--- config.mk ---
export PLATFORM = ihp-sg13g2
export DESIGN_NAME = lin_curves_bank_ctl
export DESIGN_NICKNAME = d
export VERILOG_FILES = /design/src/rtl/lin_curves_bank_ctl.sv
export SDC_FILE = /design/constraint.sdc
export NUM_CORES = 1
export LEC_CHECK = 0
export ABC_AREA = 1
export BUFFER_PORTS_ARGS = -buffer_cell sg13g2_buf_4
export CELL_PAD_IN_SITES_DETAIL_PLACEMENT = 1
export CELL_PAD_IN_SITES_GLOBAL_PLACEMENT = 1
export CORE_MARGIN = 25
export CORE_UTILIZATION = 30
export DETAILED_ROUTE_END_ITERATION = 8
export HOLD_SLACK_MARGIN = 0.08
export PLACE_DENSITY_LB_ADDON = 0.1
export SLEW_MARGIN = 5
export SYNTH_ARGS = -nofsm -noshare
export SYNTH_HDL_FRONTEND = slang
export SYNTH_SLANG_ARGS = --single-unit
--- constraint.sdc ---
create_clock -name clk -period 1.7 [get_ports clk]
set_clock_uncertainty 0.15 [all_clocks]
set_input_delay 0.51 -clock clk [delete_from_list [all_inputs] [get_ports clk]]
set_output_delay 0.51 -clock clk [all_outputs]
set_load 0.01 [all_outputs]
--- src/rtl/lin_curves_bank_ctl.sv ---
// Double-buffer bank controller for the piecewise-linear curve tables.
// Host writes land in the shadow bank; the live bank flips on frame_stb.
module lin_curves_bank_ctl #(
    parameter int unsigned DRAIN_LEN   = 4,
    parameter int unsigned ARM_TIMEOUT = 0
) (
    input  logic        clk,
    input  logic        rst_n,
    input  logic        wr_stb,
    input  logic        wr_sel,
    input  logic [6:0]  wr_addr,
    input  logic [15:0] wr_data,
    input  logic        swap_req,
    input  logic        frame_stb,
    input  logic        clr_status,
    output logic        bank,
    output logic        offs_we,
    output logic        slope_we,
    output logic [7:0]  ram_waddr,
    output logic [15:0] ram_wdata,
    output logic        wr_ack,
    output logic [1:0]  state_o,
    output logic        dirty,
    output logic [7:0]  reject_cnt,
    output logic        swap_err
);

    typedef enum logic [1:0] {
        S_IDLE  = 2'd0,
        S_ARMED = 2'd1,
        S_DRAIN = 2'd2
    } state_e;

    localparam int unsigned TW =
        (ARM_TIMEOUT < 2) ? 1 : $clog2(ARM_TIMEOUT + 1);
    localparam logic [TW-1:0] ARM_LAST =
        TW'((ARM_TIMEOUT == 0) ? 0 : ARM_TIMEOUT - 1);
    localparam logic [7:0] DRAIN_INIT = 8'(DRAIN_LEN);

    state_e        state_q, state_d;
    logic          bank_q, bank_d;
    logic          dirty_q, dirty_d;
    logic [7:0]    drain_q, drain_d;
    logic [TW-1:0] arm_q, arm_d;
    logic [7:0]    rej_q, rej_d;
    logic          err_q, err_d;
    logic          owe_q, owe_d;
    logic          swe_q, swe_d;
    logic          ack_q, ack_d;
    logic [7:0]    waddr_q, waddr_d;
    logic [15:0]   wdata_q, wdata_d;

    logic accept;
    logic reject;
    logic serr;
    logic timeout;

    always_comb begin
        state_d = state_q;
        bank_d  = bank_q;
        dirty_d = dirty_q;
        drain_d = drain_q;
        arm_d   = arm_q;
        accept  = 1'b0;
        reject  = 1'b0;
        serr    = 1'b0;
        timeout = 1'b0;
        unique case (state_q)
            S_IDLE: begin
                accept = wr_stb;
                if (swap_req) begin
                    // a write in the same cycle already makes the shadow dirty
                    if (dirty_q || wr_stb) begin
                        state_d = S_ARMED;
                        arm_d   = '0;
                    end else begin
                        serr = 1'b1;
                    end
                end
            end
            S_ARMED: begin
                reject  = wr_stb;
                serr    = swap_req;
                timeout = (ARM_TIMEOUT != 0) && (arm_q == ARM_LAST);
                if (frame_stb || timeout) begin
                    state_d = S_DRAIN;
                    bank_d  = ~bank_q;
                    dirty_d = 1'b0;
                    drain_d = DRAIN_INIT;
                end else if (ARM_TIMEOUT != 0) begin
                    arm_d = arm_q + 1'b1;
                end
            end
            S_DRAIN: begin
                reject = wr_stb;
                serr   = swap_req;
                if (drain_q <= 8'd1) begin
                    state_d = S_IDLE;
                    drain_d = 8'd0;
                end else begin
                    drain_d = drain_q - 8'd1;
                end
            end
            default: state_d = S_IDLE;
        endcase
        if (accept) begin
            dirty_d = 1'b1;
        end
    end

    always_comb begin
        rej_d = clr_status ? 8'd0 : rej_q;
        if (reject && (rej_d != 8'hFF)) begin
            rej_d = rej_d + 8'd1;
        end
        err_d = (clr_status ? 1'b0 : err_q) | serr;
    end

    always_comb begin
        owe_d   = accept & ~wr_sel;
        swe_d   = accept & wr_sel;
        ack_d   = accept;
        waddr_d = accept ? {~bank_q, wr_addr} : waddr_q;
        wdata_d = accept ? wr_data : wdata_q;
    end

    always_ff @(posedge clk) begin
        if (!rst_n) begin
            state_q <= S_IDLE;
            bank_q  <= 1'b0;
            dirty_q <= 1'b0;
            drain_q <= 8'd0;
            arm_q   <= '0;
            rej_q   <= 8'd0;
            err_q   <= 1'b0;
            owe_q   <= 1'b0;
            swe_q   <= 1'b0;
            ack_q   <= 1'b0;
            waddr_q <= 8'd0;
            wdata_q <= 16'd0;
        end else begin
            state_q <= state_d;
            bank_q  <= bank_d;
            dirty_q <= dirty_d;
            drain_q <= drain_d;
            arm_q   <= arm_d;
            rej_q   <= rej_d;
            err_q   <= err_d;
            owe_q   <= owe_d;
            swe_q   <= swe_d;
            ack_q   <= ack_d;
            waddr_q <= waddr_d;
            wdata_q <= wdata_d;
        end
    end

    assign bank       = bank_q;
    assign offs_we    = owe_q;
    assign slope_we   = swe_q;
    assign wr_ack     = ack_q;
    assign ram_waddr  = waddr_q;
    assign ram_wdata  = wdata_q;
    assign state_o    = state_q;
    assign dirty      = dirty_q;
    assign reject_cnt = rej_q;
    assign swap_err   = err_q;

endmodule
## After elaboration in Yosys (flattened, before gate mapping)

Cells that the tools add are included.

- $add $sub $neg: 2
- Magnitude comparators: 1
- Eq/ne operators: 7
- Multiplexer cells: 19
- Bitwise operators: 5
- Reduce and logical (&&, ||, !) cells: 11

Operators with widths:

| operator | count |
|---|---|
| $mux W8 | 4 |
| $pmux W8 S2 | 1 |
| $add A8 B1 Y8 const B | 1 |
| $le A8 B1 Y1 const B | 1 |
| $mux W1 | 8 |
| $mux W2 | 4 |
| $ne A2 B2 Y1 const B | 4 |
| $ne A8 B8 Y1 const B | 1 |
| $sub A8 B1 Y8 const B | 1 |
| $pmux W2 S3 | 1 |
| $reduce_and A2 Y1 | 3 |
| $reduce_bool A2 Y1 | 3 |
| $reduce_and A4 Y1 | 1 |
| $and A1 B1 Y1 | 2 |
| $eq A2 B1 Y1 const B | 1 |
| $eq A2 B2 Y1 const B | 1 |
| $logic_not A2 Y1 | 1 |
| $not A1 Y1 | 2 |
| $pmux W1 S2 | 1 |
| $reduce_or A2 Y1 | 1 |
| $logic_and A1 B1 Y1 | 1 |
| $logic_or A1 B1 Y1 | 1 |
| $or A1 B1 Y1 | 1 |

- Bits in registers: 48
- Bits of input ports: 30
- Output and inout bits: 40
- Logic and storage cells: 56

## Depth between registers and ports, before layout

Gate-level depths: netlist (run 1).

- Depth in word-level cells: 5
- Depth in mapped cells: 9
- Gate-level depth less buffers: 9

## Worst setup path after synthesis (run 1)

OpenSTA, ideal clock, no wires.

- Path type: input port to flip-flop
- From: input clr_status
- To: register rej_q[6], in the netlist reject_cnt[6]
- Library setup time: 120 ps
- Arrival: 1117 ps
- Data required time: 1430 ps
- Slack: 314 ps
- Stages: 8
- Buffers on the path: 0
- Path through: inv_8 > nand2_2 > nor2_2 > nand4_1 > nor2b_2 > nand2_1 > nand2_1 > nor2b_2

- Longest elaborated chain between the ends: 4
- Elaborated cells between the ends (all ways): 5
- Classes of those cells: add/sub: 1; eq/ne: 1; mux: 2; reduce/logical: 1

RTL lines:

| what | RTL line | source |
|---|---|---|
| start, declared | 15 | `input logic clr_status,` |
| $mux W8 * | 112 | `rej_d = clr_status ? 8'd0 : rej_q;` |
| branches (longest 2 deep; another with $add A8 B1 Y8) | -- |  |
| $mux W8 * | 113 | `if (reject && (rej_d != 8'hFF)) begin` |
| end signal, assigned | 147 | `rej_q <= rej_d;` |
| end, declared | 45 | `logic [7:0] rej_q, rej_d;` |

Every way passes the cells marked *.
A chain may end at the register's enable or synchronous reset.

## Final worst setup path (run 1)

Ends and elaborated chain as after synthesis.

==> impl_metrics.yaml, run 1 <==
timing:
  fin_crit_sh_pct: 80.5
  drv_fanout: 0
  rsz0062_at_grt: "false"
  fmax_ghz: 0.731
  maxSlewViolCount: 0
  tns_ns: 0
  layout_min_cycle_time_ns: 1.37
  slew-limit-headroom_pct: 91.1
  hold_viol_final: 0
  finalSetupViolCount: 0
  worst_slew_pin_slew_ns: 0.223
cts:
  clock_latency_ns: 0.23
  cts_resized: 0
  cts_inserted_buffers: 9
  clock_sinks: 48
  clk_pin_slew_ns: 0.05
  cts_hold_buf: 0
  cts_root_buf: "buf_4"
  clockBufferDepth: 2
  h-tree-depth: 3
  cts_setup_buffers: 0
  cts_tree: "done"
final_layout:
  antennaDiodeCount: 0
  final_util_pct: 42.5
  layout.nets: 413
  syn2layout_area_growth_pct: 38.5
  drive_gt1_share_pct: 22.8
synth:
  synth_top_area_cell: "dfrbpq_1"
  yosysSeqAreaShare_pct: 58.9
  syn_avg_cell_area_um2: 16.1
  ys_top_cells_by_count: "dfrbpq_1 (48), inv_1 (43), a21oi_1 (39), o21ai_1 (33), nand2_1 (23)"
  yosysWarningCount: 1
  synth-main-ff-cell: "dfrbpq_1"
  synth.most_common_cell: "dfrbpq_1"
  synth_area_um2: 4000
  yosys-top-cells-area: "dfrbpq_1 (59%), a21oi_1 (8.9%), o21ai_1 (7.5%)"
  ys_ff_latch: 48
  ys_types: 24
  syn_inst: 248
  netlist.area_leader.share_pct: 58.9
die:
  rows: 30
  pin_count: 70
  fp.dieW_um: 165
  initial_core_util_pct: 30.7
  nWellTaps: 0
  coreArea_um2: 13000
  design.die.area_um2: 27400
  die_h_um: 165
grt:
  grt_overflow: 0
  grt_max_degree: 9
  grt_pass1_wl_mm: 13.7
  track_usage_pct: 4.55
  antenna_found_initial: 0
  grt_pass1_vias: 2090
outcome:
  status: "finished clean"
detailed_routing:
  firstDrtPassIters: 5
  drt_wl_total_mm: 8.90
  via_count: 1924
  drtIter0Drc: 62
  drtAntennaViolNets: 0
  via_per_inst: 5.05
  drc_errors: 0
  wl_per_cell_um: 23.4
place:
  io_buffers: 69
  gp_congestion: 0.524
  dp_hpwl_mm: 7.18
setup_path:
  cp.arrival_ns: 1.33
  cp-endpoint: "reject_cnt[6]"
  r2r-start: "state_o[0]"
  rrSetupSlack_ns: 0.39
  critical_path.startpoint_type: "input pin"
  path_max_fanout: 7
  crit_required_ns: 1.66
  cp-end-kind: "register"
  timing.rr.end: "reject_cnt[6]"
  crit_type: "in -> reg"
  cp-startpoint: "clr_status"
  reg2reg_depth: 7
min_path:
  hold_path.class: "reg -> reg"
  hold_depth: 2
pwr:
  power_switching_mw: 0.458
  p_total_mw: 2.46
  clkPwrFrac_pct: 18.0
  p_int_mw: 2.00
  p_leak_nw: 463
  swShare_pct: 18.6
  ir_worst_vdd_v: 0.00773
  seqPwrFrac_pct: 67.8
  power_density_nw_per_um2: 445
  power_frac_comb_pct: 14.2
job:
  drv_cap: 0
==> layout by cell type, fill, tap and decap left out, types with 8 or more instances in the layout <==
master and count:
tiehi 48, nand2_1 23, inv_1 43, nor2_1 11, buf_1 16, nor3_1 8
buf_4 79, o21ai_1 33, a21oi_1 39, dfrbpq_1 48
==> area by class of cell <==
| cell class | instances | area (um2) |
|---|---|---|
| fill | 934 | 7480 |
| sequential | 48 | 2350 |
| multi-input combinational | 145 | 1310 |
| timing repair buffer | 87 | 1140 |
| tie | 48 | 348 |
| inverter | 44 | 252 |
| clock buffer | 9 | 131 |
==> flip-flops by register name (all words and copies together), names as in the netlist <==
signal and cells:
dirty 1, reject_cnt 8, bank 1, drain_q 8, swap_err 1, wr_ack 1, offs_we 1, slope_we 1
ram_waddr 8, state_o 2, ram_wdata 16
==> kinds of logic after synthesis <==
family,share of synthesized area [%]
flops,58.9
buf+inv,8.17
xor+xnor,1.09
other cells,0.182
simple gates,13.6
compound gates,18.1
==> worst min-delay path by stage <==
stage | from | slack, ns | to
2_1_floorplan | drain_q[7] | 0.11 | drain_q[7]
3_3_place_gp | ram_waddr[0] | 0.13 | ram_waddr[0]
3_5_place_dp | ram_wdata[14] | 0.13 | ram_wdata[14]
4_1_cts | ram_waddr[6] | 0.15 | ram_waddr[6]
5_1_grt | ram_wdata[11] | 0.16 | ram_wdata[11]
6_report | ram_waddr[7] | 0.14 | ram_waddr[7]
==> power by group through the flow <==
| stage | Clock, mW | Combinational, mW | Sequential, mW |
|---|---|---|---|
| 2_1_floorplan | 0 | 0.143 | 1.70 |
| 3_3_place_gp | 0 | 0.352 | 1.69 |
| 3_5_place_dp | 0 | 0.357 | 1.69 |
| 4_1_cts | 0.471 | 0.359 | 1.67 |
| 5_1_grt | 0.509 | 0.396 | 1.68 |
| 6_report | 0.443 | 0.349 | 1.67 |
==> layer usage <==
| layer | routed length (um) | track usage (%) | up-vias |
|---|---|---|---|
| Metal5 | 0 | 0 | - |
| Metal1 | - | - | 1064 |
| Metal3 | 4370 | 7.62 | 5 |
| Metal4 | 34 | 0 | 0 |
| Metal2 | 4490 | 10.9 | 855 |
==> metrics by stage <==
step / instance area (um2) / cells / setup WS [ns] / hold slack (ns)
floorplan: 4340 / 295 / 0.314 / 0.108
global placement: 5400 / 372 / 0.170 / 0.128
detailed placement: 5400 / 372 / 0.135 / 0.131
CTS: 5530 / 381 / 0.331 / 0.145
global route: 5530 / 381 / 0.232 / 0.156
finish: 5530 / 381 / 0.332 / 0.141
==> worst max-delay path, stage by stage <==
cell	delay [ns]
buf_4	0.07
inv_8	0.03
nand2_2	0.06
nor2_2	0.08
nand4_1	0.22
nor2b_2	0.14
nand2_1	0.09
nand2_1	0.04
nor2b_2	0.09
(Power assumes the default switching activity.)
==> inputs of run 2 (changes only) <==
clock period = 1.2 ns   (was 1.7 ns; I/O delays follow)
==> run 2 against run 1 <==
- worst hold slack got worse by 0.019 ns
- count of clock-buffer cells in the layout unchanged
- clock power increased by 41%
- largest cell class unchanged
==> impl_metrics.yaml, run 2 (same netlist as run 1, synthesis figures left out) <==
timing:
  maxSlewViolCount: 0
  hold_viol_final: 0
  fin_crit_sh_pct: 99.2
  finalSetupViolCount: 0
  worst_slew_pin_slew_ns: 0.214
  slew-limit-headroom_pct: 91.5
  drv_fanout: 0
  rsz0062_at_grt: "true"
  layout_min_cycle_time_ns: 1.19
  worst_slack_ns: 0.00973
  fmax_ghz: 0.840
die:
  fp.dieW_um: 165
  pin_count: 70
  rows: 30
  die_h_um: 165
  design.die.area_um2: 27400
  nWellTaps: 0
  initial_core_util_pct: 30.7
  coreArea_um2: 13000
grt:
  grt.busiest_layer: "Metal2"
  use_metal2_pct: 11.9
  grt_pass1_wl_mm: 14.4
  grt_pass1_vias: 2251
  grt_use_metal4_pct: 0
  track_usage_pct: 4.75
  antenna_found_initial: 0
  grt_max_degree: 9
  metal3_usage_pct: 7.57
  grt_overflow: 0
cts:
  cts_tree: "done"
  clk_pin_slew_ns: 0.05
  cts_inserted_buffers: 9
  cts_root_buf: "buf_4"
  clock_latency_ns: 0.23
  clock_sinks: 48
  h-tree-depth: 3
  clockBufferDepth: 2
detailed_routing:
  wl_metal2_mm: 4.99
  wl_metal4_um: 4
  wl_metal3_mm: 4.25
  via_count: 2045
  drt_wl_total_mm: 9.24
  firstDrtPassIters: 4
  via_per_inst: 4.94
  drtAntennaViolNets: 0
  wl_per_cell_um: 22.3
  drc_errors: 0
  drtIter0Drc: 67
final_layout:
  regArea_um2: 2360
  layout.nets: 446
  layout_common_cells: "buf_4 (83), tiehi (48), dfrbpq_1 (44)"
  fill_cells: 935
  syn2layout_area_growth_pct: 47.0
  antennaDiodeCount: 0
  multi_input_area_um2: 1340
  layout_commonest_cell: "buf_4"
  final_util_pct: 45.1
  largest_reg_flops: 16
  drive_gt1_share_pct: 27.1
setup_path:
  path_max_fanout: 6
  cp-end-kind: "register"
  path_cells: "xnor2_1 -> nor2b_2 -> nand4_1 -> nor2b_2 -> nand2_1 -> nand2_1 -> nor2b_2"
  crit_required_ns: 1.16
  critical_path.startpoint_type: "register"
  rrSetupSlack_ns: 0.01
  cp_slowest_cell: "dfrbpq_2"
  cpMostUsedCell: "nor2b_2"
  crit_path_max_incr_delay_ns: 0.21
  cp.arrival_ns: 1.15
  crit_type: "reg -> reg"
min_path:
  hold_path.class: "in -> reg"
job:
  drv_cap: 0
place:
  gp_congestion: 0.514
  dp_hpwl_mm: 7.58
  pre_cts_ws_ns: -0.152
  io_buffers: 69
pwr:
  power_density_nw_per_um2: 604
  p_leak_nw: 439
  ir_worst_vdd_v: 0.00706
outcome:
  status: "finished clean"
run 2: changes by cell type in the layout (fill, tap and decap cells not counted), moves of 3 or more:
cell,before,now
dfrbpq_2,0,4
buf_4,79,83
nand2_1,23,20
dfrbpq_1,48,44
nand2_2,1,4
buf_2,1,8
nor2_2,2,6
nor2_1,11,7
buf_1,16,37
run 2: final timing paths:
| kind | cells after the start | endpoint | startpoint |
|---|---|---|---|
| hold reg to reg | 2 | ram_wdata[13] | ram_wdata[13] |
| setup reg to reg | 7 | reject_cnt[6] | state_o[1] |
| setup / recovery | 7 | reject_cnt[6] | state_o[1] |
| hold / removal | 2 | offs_we | wr_sel |
run 2: layer usage:
metal / share of wire (%) / vias up
Metal5: 0 / -
Metal4: 0.043 / 0
Metal3: 46 / 2
Metal2: 54 / 913
Metal1: - / 1130
run 2: worst max-delay path: cells and delay by family, from the launching register on:
family,cells,cell delay (ns)
AND/OR/NAND/NOR,6,0.59
flip-flops,1,0.21
XOR/XNOR,1,0.12
run 2: where the power goes:
part | total, mW | switching [mW] | internal (mW)
registers | 2.37 | 0.0453 | 2.32
logic | 0.557 | 0.268 | 0.289
clock network | 0.625 | 0.348 | 0.276
run 2: timing repair:
item | in CTS | in global routing
setup buffers | 0 | 5
pin swaps | 1 | 5
gates resized for setup | 2 | 15
endpoints found under the setup margin | 4 | 18
hold buffers | 0 | 0
run 2: cell type report:
| type | instances | area share (%) |
|---|---|---|
| Clock buffer | 9 | 2.22 |
| Multi-Input combinational cell | 145 | 22.9 |
| Sequential cell | 48 | 40.2 |
| Inverter | 44 | 4.32 |
| Timing Repair Buffer | 120 | 24.5 |
| Tie cell | 48 | 5.93 |
run 2: metrics by stage:
stage | area (um2) | TNS [ns] | std cells | total power, mW | hold WS (ns)
3_5_place_dp | 5660 | -0.883 | 401 | 2.95 | 0.131
5_1_grt | 5870 | -0.251 | 414 | 3.73 | 0.101
3_3_place_gp | 5660 | -0.431 | 401 | 2.94 | 0.128
6_report | 5870 | 0 | 414 | 3.55 | 0.122
4_1_cts | 5800 | 0 | 410 | 3.59 | 0.106
2_1_floorplan | 4340 | -0.0145 | 295 | 2.61 | 0.108
